File: config.mk
export PLATFORM = ihp-sg13g2
export DESIGN_NAME = fsm_job_initiator
export DESIGN_NICKNAME = d
export VERILOG_FILES = /design/src/rtl/fsm_job_initiator.sv
export SDC_FILE = /design/constraint.sdc
export NUM_CORES = 1
export LEC_CHECK = 0
export BUFFER_PORTS_ARGS = -buffer_cell sg13g2_buf_2
export CAP_MARGIN = 20
export CORE_ASPECT_RATIO = 1.4
export CORE_MARGIN = 24
export CORE_UTILIZATION = 40
export CTS_BUF_LIST = sg13g2_buf_4 sg13g2_buf_8 sg13g2_buf_16
export CTS_CLUSTER_DIAMETER = 120
export DETAILED_ROUTE_END_ITERATION = 8
export GPL_TIMING_DRIVEN = 1
export REMOVE_ABC_BUFFERS = 1
export SLEW_MARGIN = 20
export SYNTH_ARGS = -nofsm -noshare
export SYNTH_HDL_FRONTEND = slang
export SYNTH_SLANG_ARGS = --single-unit
File: constraint.sdc
create_clock -name i_clk -period 1.5 [get_ports i_clk]
set_input_delay 0.075 -clock i_clk [delete_from_list [all_inputs] [get_ports i_clk]]
set_output_delay 0.075 -clock i_clk [all_outputs]
set_load 0.1 [all_outputs]
File: src/rtl/fsm_job_initiator.sv
// Job initiator for a start/busy/complete worker: launch, timeout, retry, fault latch.
// Optional 1-deep request queue enabled by defining JOB_INIT_PENDING_EN.
module fsm_job_initiator #(
    parameter int unsigned TIMEOUT_CYCLES = 1000,
    parameter int unsigned MAX_RETRIES    = 2,
    parameter int unsigned CNT_W          = 8
) (
    input  logic             i_clk,
    input  logic             i_reset,
    input  logic             i_request,
    input  logic             i_clear,
    output logic             o_start,
    input  logic             i_busy,
    input  logic             i_complete,
    output logic             o_active,
    output logic             o_done,
    output logic             o_error,
    output logic [3:0]       o_retries,
    output logic [CNT_W-1:0] o_job_count,
    output logic             o_pending
);

    localparam int unsigned TIMER_W = $clog2(TIMEOUT_CYCLES);
    localparam logic [TIMER_W-1:0] TIMER_LAST = TIMER_W'(TIMEOUT_CYCLES - 1);
    localparam logic [3:0] RETRY_LIMIT = 4'(MAX_RETRIES);

    typedef enum logic [2:0] {
        S_IDLE,
        S_LAUNCH,
        S_WAIT_ACK,
        S_WAIT_DONE,
        S_FINISH,
        S_FAULT
    } state_e;

    state_e             state_q, state_d;
    logic [TIMER_W-1:0] timer_q, timer_d;
    logic [3:0]         retries_q, retries_d;
    logic [CNT_W-1:0]   count_q, count_d;
    logic               pending_q, pending_d;
    logic               timeout;

    // i_complete wins over a timeout landing on the same cycle
    assign timeout = (timer_q == TIMER_LAST) && !i_complete;

    always_comb begin
        state_d   = state_q;
        timer_d   = timer_q;
        retries_d = retries_q;
        count_d   = count_q;
        pending_d = pending_q;

        unique case (state_q)
            S_IDLE: begin
                if (i_request || pending_q) begin
                    state_d   = S_LAUNCH;
                    retries_d = '0;
                    pending_d = 1'b0;
                end
            end
            S_LAUNCH: begin
                timer_d = '0;
                state_d = S_WAIT_ACK;
            end
            S_WAIT_ACK, S_WAIT_DONE: begin
                timer_d = timer_q + 1'b1;
                if (i_complete) begin
                    state_d = S_FINISH;
                    count_d = count_q + 1'b1;
                end else if (timeout) begin
                    if (retries_q < RETRY_LIMIT) begin
                        retries_d = retries_q + 1'b1;
                        state_d   = S_LAUNCH;
                    end else begin
                        state_d = S_FAULT;
                    end
                end else if (state_q == S_WAIT_ACK && i_busy) begin
                    state_d = S_WAIT_DONE;
                end
            end
            S_FINISH: begin
                if (pending_q) begin
                    state_d   = S_LAUNCH;
                    retries_d = '0;
                    pending_d = 1'b0;
                end else begin
                    state_d = S_IDLE;
                end
            end
            S_FAULT: begin
                if (i_clear) begin
                    state_d = S_IDLE;
                end
            end
            default: state_d = S_IDLE;
        endcase

`ifdef JOB_INIT_PENDING_EN
        if (i_request && (state_q inside {S_LAUNCH, S_WAIT_ACK, S_WAIT_DONE, S_FINISH})) begin
            pending_d = 1'b1;
        end
        if (state_d == S_FAULT) begin
            pending_d = 1'b0;
        end
`else
        pending_d = 1'b0;
`endif
    end

    // Outputs are registered from the next state so they line up with the state they decode
    always_ff @(posedge i_clk) begin
        if (i_reset) begin
            state_q   <= S_IDLE;
            timer_q   <= '0;
            retries_q <= '0;
            count_q   <= '0;
            pending_q <= 1'b0;
            o_start   <= 1'b0;
            o_active  <= 1'b0;
            o_done    <= 1'b0;
            o_error   <= 1'b0;
        end else begin
            state_q   <= state_d;
            timer_q   <= timer_d;
            retries_q <= retries_d;
            count_q   <= count_d;
            pending_q <= pending_d;
            o_start   <= (state_d == S_LAUNCH);
            o_active  <= (state_d inside {S_LAUNCH, S_WAIT_ACK, S_WAIT_DONE});
            o_done    <= (state_d == S_FINISH);
            o_error   <= (state_d == S_FAULT);
        end
    end

    assign o_retries   = retries_q;
    assign o_job_count = count_q;
    assign o_pending   = pending_q;

endmodule

==> results by group, run 1 <==
Power
  • Maximum ir drop on the vdd rail: around 4100 uV
  • Power, Total: around 0.0017 W
  • Leakage power figure: 201 nW
  • Pwr/cell area: 528 nW/um2

Global routing
  • Leftover overflow at the end of global routing: 0
  • Number of global-route vias before repair: approximately 1,200
  • Initial antenna violation count: 0
  • Global Route Usage Sum: 0.0432
  • Global-route wire length before repair: 7.86 mm
  • Largest net degree at the start of global routing: 9

Clock tree
  • Clock sinks: 29
  • Root Driver: sg13g2_buf_4
  • Number of buffers on the longest clock path: 2
  • Clock latency of the later-clocked register in the worst-skew pair: around 220 ps
  • TritonCTS clock tree: done
  • Post-CTS Setup Repair Bufs: 0
  • Cts bufs inserted: 9
  • Clock transition time at the flip-flop clock pins of the worst setup and hold paths: roughly 40 ps
  • Clock H-tree levels: 3
  • Cts repair resizes: 0
  • Hold-fix buffers, CTS: 0

Timing
  • Achievable frequency: about 810 MHz
  • Final worst-path setup slack: roughly 270 ps
  • Final number of max-transition violations: 0
  • Final setup fails: 0
  • Min cycle time layout: 1230 ps
  • Max Clock Skew: between 3 and 4 ps
  • Fin crit share: 0.819
  • Worst slew margin relative to its limit: 0.865
  • Final-report hold violation count: 0
  • Slew at the pin closest to its max-slew limit: approximately 340 ps
  • Final-layout setup total negative slack: 0 ps
  • Setup repair after global routing missed its margin: no
  • Max-fanout violation count: 0

Drt
  • Number of nets still failing antenna checks after routing: 0
  • Total via count in the routed design: ~1,300
  • Total Wirelength: just under 5 mm
  • Number of violations reported at the end of detailed-routing iteration 0: approximately 120
  • Avg WL per Cell: 21.6 um
  • Length of the first detailed-routing pass in iterations: 4
  • Final routed DRC violation total: 0
  • Number of vias per cell after detailed routing: roughly 5.6

Finish
  • Post-layout instance count excluding filler cells: about 230
  • Design Area, Final: ~3200 um2
  • N_diodes: 0
  • P&R area growth vs syn: 20.0%
  • Fillcell total: about 360
  • Fin nets: ~230
  • Proportion of layout cells with a drive suffix above 1: 0.137

Logic synthesis
  • Synthesis-stage register bit count: 29
  • Post-Synthesis Mean Instance Area: between 15 and 20 um2
  • Number of standard cells after synthesis: roughly 170
  • Synthesis Warnings: 1
  • Largest cells by area after synthesis: sg13g2_dfrbpq_1 53%, sg13g2_nor2_1 7.9%, sg13g2_a21oi_1 5.4%
  • Synth cell types: 27
  • Sequential share of the synthesized area: 0.532
  • Cell type contributing the most total cell area after synthesis: sg13g2_dfrbpq_1
  • Share of Yosys cell area claimed by the top area cell type: 0.532
  • Area of the mapped netlist: approximately 2700 um2

Floorplan
  • Area enclosed by the die boundary: approximately 17,000 um2
  • Count of pins on the block boundary: 23
  • Die Span Y: ~140 um
  • TAP cells: 0
  • Placement Rows: 24
  • Initial Utilization: 0.429
  • Die Wd: 117 um
  • Floorplan Core Area: 6230 um2

Place
  • IO buf count: 21
  • Global placement routability congestion: a little over 0.5
  • Number of placed instances, taps included: around 210
  • Estimated wirelength of the detail-placed design: a little under 4 mm
  • Pre-CTS setup slack: between 200 and 300 ps
  • Total placed instance area: between 3000 and 4000 um2

Min path
  • Path class of the lowest-slack min-delay path: in2reg

Worst setup path
  • Kind of launch point of the worst setup path: register
  • Critical Path End Type: register
  • Largest fanout on the critical path: 8
  • Setup slack of the most critical reg-to-reg path: roughly 270 ps
  • Arr. time, crit path: ~1300 ps
  • Crit Path Class: reg2reg
  • Required arrival time at the worst endpoint: 1590 ps

Flow run
  • Maximum Capacitance Violations: 0

Status
  • Status: complete, no violations
==> state kept, by name, indices dropped and copies added (netlist names) <==
register	flops
o_start	1
timer_q	10
o_retries	4
o_done	1
o_active	1
o_error	1
o_job_count	8
state_q	3
==> critical path: stages (launching register included) <==
cell,delay [ps]
sg13g2_dfrbpq_1,250
sg13g2_nand2b_1,210
sg13g2_nor3_1,270
sg13g2_nand4_1,190
sg13g2_xor2_1,130
sg13g2_nor2_1,70
==> final cells by class <==
cell class                      count  area (um2)  area share
Sequential cell                    29        1420       0.443
Inverter                            9        49.0      0.0153
Multi-Input combinational cell    119        1140       0.354
Clock buffer                        9         131      0.0408
Clock inverter                      3        16.3     0.00510
Timing Repair Buffer               27         234      0.0730
Tie cell                           30         218      0.0680
==> synth_stat cells <==
| library cell | number |
|---|---|
| sg13g2_or2_1 | 2 |
| sg13g2_dfrbpq_1 | 29 |
| sg13g2_nor2b_1 | 1 |
| sg13g2_nand2_1 | 9 |
| sg13g2_tiehi | 1 |
| sg13g2_xor2_1 | 6 |
| sg13g2_tielo | 1 |
| sg13g2_o21ai_1 | 9 |
| sg13g2_and2_1 | 2 |
| sg13g2_nand3_1 | 9 |
| sg13g2_inv_1 | 9 |
| sg13g2_nand3b_1 | 2 |
| sg13g2_a221oi_1 | 3 |
| sg13g2_nor4_2 | 1 |
| sg13g2_and4_1 | 1 |
| sg13g2_a21o_1 | 1 |
| sg13g2_nand2b_1 | 5 |
| sg13g2_or4_1 | 2 |
| sg13g2_a22oi_1 | 2 |
| sg13g2_buf_1 | 7 |
| sg13g2_nor4_1 | 2 |
| sg13g2_and3_1 | 1 |
| sg13g2_nand4_1 | 5 |
| sg13g2_a21oi_1 | 16 |
| sg13g2_xnor2_1 | 3 |
| sg13g2_nor2_1 | 29 |
| sg13g2_nor3_1 | 8 |
==> metal layers <==
layer | global-route usage | routed length [um] | vias to the layer above
Metal3 | 0.0564 | 1780 | 40
Metal2 | 0.123 | 2900 | 553
Metal5 | 0 | 0 | -
Metal4 | 0.00163 | 203 | 0
Metal1 | - | - | 683
==> kinds of logic after synthesis <==
logic type,after synthesis,share of synthesized area
and+or+nand+nor,79,0.262
AOI/OAI and AO/OA,31,0.114
DFF,29,0.532
buffers and inverters,16,0.0374
xor gates and xnor gates,9,0.0489
other,2,0.00543
==> stage by stage <==
step | utilization | hold slack [ps]
5_1_grt | 0.515 | 15.1
3_5_place_dp | 0.491 | 258
3_3_place_gp | 0.491 | 253
6_report | 0.515 | 27.4
4_1_cts | 0.515 | 26.7
2_1_floorplan | - | 128
==> power by group <==
group / total, W / switching, W / internal (W)
Clock: 0.000407 / 0.000182 / 0.000225
Combinational: 0.000189 / 0.000140 / 0.0000491
Sequential: 0.00110 / 0.0000176 / 0.00108
==> placed cells by master (no fill, tap or decap), drive strengths merged <==
master	count
and2	2
buf	36
a22oi	2
nand3	9
or4	2
nor4	3
nand3b	2
nor3	8
nor2	29
tielo	1
inv	12
nand4	5
nand2	9
nor2b	1
a21o	1
xnor2	3
dfrbpq	29
nand2b	5
and3	1
tiehi	29
and4	1
a221oi	3
xor2	6
a21oi	16
or2	2
o21ai	9
==> worst paths after layout <==
path                    end  cells after the start         start
max          o_job_count[7]                      5    state_q[1]
min              state_q[1]                      2       i_reset
max reg2reg  o_job_count[7]                      5    state_q[1]
min reg2reg    o_retries[2]                      1  o_retries[2]
(Power assumes the default switching activity.)
==> run 2: changes to the inputs <==
==> constraint.sdc (replaced) <==
create_clock -name i_clk -period 1.2 [get_ports i_clk]
set_input_delay 0.06 -clock i_clk [delete_from_list [all_inputs] [get_ports i_clk]]
set_output_delay 0.06 -clock i_clk [all_outputs]
set_load 0.1 [all_outputs]
==> results by group, run 2 (synthesis results as in run 1) <==
Worst setup path
  • Crit Path Class: reg2reg
  • Setup slack of the most critical reg-to-reg path: approximately 49 ps
  • End of the worst register-to-register path: o_retries[1]
  • Required arrival time at the worst endpoint: 1290 ps
  • Largest fanout on the critical path: 5
  • Worst reg-to-reg path cell count: 6
  • R2R Path Start: timer_q[0]
  • Arr. time, crit path: around 1200 ps
  • Standard cell with the maximum stage delay on the critical path: sg13g2_dfrbpq_1
  • Kind of launch point of the worst setup path: register
  • Library cell appearing most often on the critical path: sg13g2_nand3_1
  • Origin of the worst setup path: timer_q[0]
  • Critical path cell sequence: nand3_1 -> buf_4 -> nor4_2 -> nand3_1 -> or4_1 -> o21ai_1
  • Critical Path End Type: register
  • Worst stage delay on the critical path: between 200 and 250 ps

Timing
  • Min cycle time layout: ~1200 ps
  • Slew at the pin closest to its max-slew limit: approximately 270 ps
  • Final-report hold violation count: 0
  • Worst slew margin relative to its limit: 0.892
  • Final setup fails: 0
  • Max-fanout violation count: 0
  • Final worst hold slack: roughly 32 ps
  • Final-layout setup total negative slack: 0 ps
  • Achievable frequency: 869 MHz
  • Final number of max-transition violations: 0
  • Max Clock Skew: about 2.7 ps
  • Fin crit share: 0.959

Min path
  • WHS Path Cells: 2
  • Path class of the lowest-slack min-delay path: in2reg
  • Hold Crit Endpoint: o_job_count[2]
  • Hold path startpoint: i_reset

Finish
  • Proportion of layout cells with a drive suffix above 1: 0.159
  • Most flops, register: timer_q
  • Most frequent cells in the layout: 29 x sg13g2_nor2_1, 29 x sg13g2_tiehi, 28 x sg13g2_dfrbpq_1
  • Design Area, Final: between 3000 and 4000 um2
  • P&R area growth vs syn: 22.8%
  • Largest register FFs: 10
  • Fin nets: between 200 and 250
  • N_diodes: 0
  • Fillcell total: about 370

Clock tree
  • Root Driver: sg13g2_buf_4
  • Clock H-tree levels: 3
  • Clock transition time at the flip-flop clock pins of the worst setup and hold paths: 40 ps
  • Clock latency of the later-clocked register in the worst-skew pair: 220 ps
  • Clock sinks: 29
  • Cts bufs inserted: 9
  • TritonCTS clock tree: done
  • Number of buffers on the longest clock path: 2

Power
  • Power, Total: approximately 0.0021 W
  • Pwr/cell area: around 650 nW/um2
  • Leakage power figure: approximately 190 nW
  • Maximum ir drop on the vdd rail: roughly 3100 uV

Global routing
  • Largest net degree at the start of global routing: 9
  • Number of global-route vias before repair: between 1,000 and 1,500
  • Initial antenna violation count: 0
  • Global-route wire length before repair: about 8.0 mm
  • Global Route Usage Sum: 0.0433
  • Leftover overflow at the end of global routing: 0

Floorplan
  • Count of pins on the block boundary: 23
  • Placement Rows: 24
  • Floorplan Core Area: between 6000 and 7000 um2
  • Die Wd: about 120 um
  • TAP cells: 0
  • Die Span Y: about 140 um
  • Area enclosed by the die boundary: between 15,000 and 20,000 um2
  • Initial Utilization: 0.429

Place
  • Estimated wirelength of the detail-placed design: between 3 and 4 mm
  • IO buf count: 21
  • Global placement routability congestion: between 0.5 and 0.6
  • Total placed instance area: 3100 um2

Drt
  • Length of the first detailed-routing pass in iterations: 4
  • Number of vias per cell after detailed routing: around 5.5
  • Number of nets still failing antenna checks after routing: 0
  • Number of violations reported at the end of detailed-routing iteration 0: 69
  • Total via count in the routed design: approximately 1,300
  • Total Wirelength: about 5 mm
  • Avg WL per Cell: about 21 um
  • Final routed DRC violation total: 0

Status
  • Status: complete, no violations

Flow run
  • Maximum Capacitance Violations: 0
run 2: worst max path at each step:
stage,cells past startpoint,to,slack (ps)
after floorplan,5,o_job_count[7],-180
after global placement,5,o_retries[1],100
after detailed placement,5,o_retries[1],60
after CTS,5,o_retries[1],40
after global routing,6,o_retries[1],-9
final,6,o_retries[1],50
run 2: timing repair:
item                                   in CTS  in global routing
resized for setup                           0                  3
setup buffers                               0                  1
setup endpoints to repair                   0                  6
endpoints found under the hold margin       0                  0
hold buffers                                0                  0
run 2: where the power goes:
group | switching [W] | internal [W] | total, W
Combinational | 0.000187 | 0.0000666 | 0.000254
Sequential | 0.0000164 | 0.00135 | 0.00137
Clock | 0.000229 | 0.000281 | 0.000510
run 2: area by class of cell:
| type | count | area [um2] | area share |
|---|---|---|---|
| Clock buffer | 9 | 131 | 0.0398 |
| Tie cell | 30 | 218 | 0.0664 |
| Timing Repair Buffer | 34 | 296 | 0.0902 |
| Inverter | 9 | 49.0 | 0.0149 |
| Sequential cell | 29 | 1420 | 0.434 |
| Clock inverter | 3 | 16.3 | 0.00498 |
| Multi-Input combinational cell | 119 | 1150 | 0.350 |
run 2: critical path: cells and delay by family, from the launching register on:
kind | cells | cell delay (ps)
compound gates | 1 | 40
buf+inv | 1 | 120
flops | 1 | 220
simple gates | 4 | 650
run 2: through the flow:
step	setup slack (ps)	cells	util
6_report	48.7	233	0.527
5_1_grt	-8.50	233	0.527
4_1_cts	38.7	232	0.522
3_5_place_dp	57.0	220	0.499
3_3_place_gp	97.4	220	0.499
2_1_floorplan	-180	187	-
run 2: routing by layer:
metal / track usage / wire length (um) / vias up / share of wire
Metal5: 0 / 0 / - / 0
Metal4: 0.000271 / 112 / 0 / 0.023
Metal3: 0.0556 / 1790 / 22 / 0.37
Metal2: 0.126 / 2980 / 553 / 0.61
Metal1: - / - / 700 / -
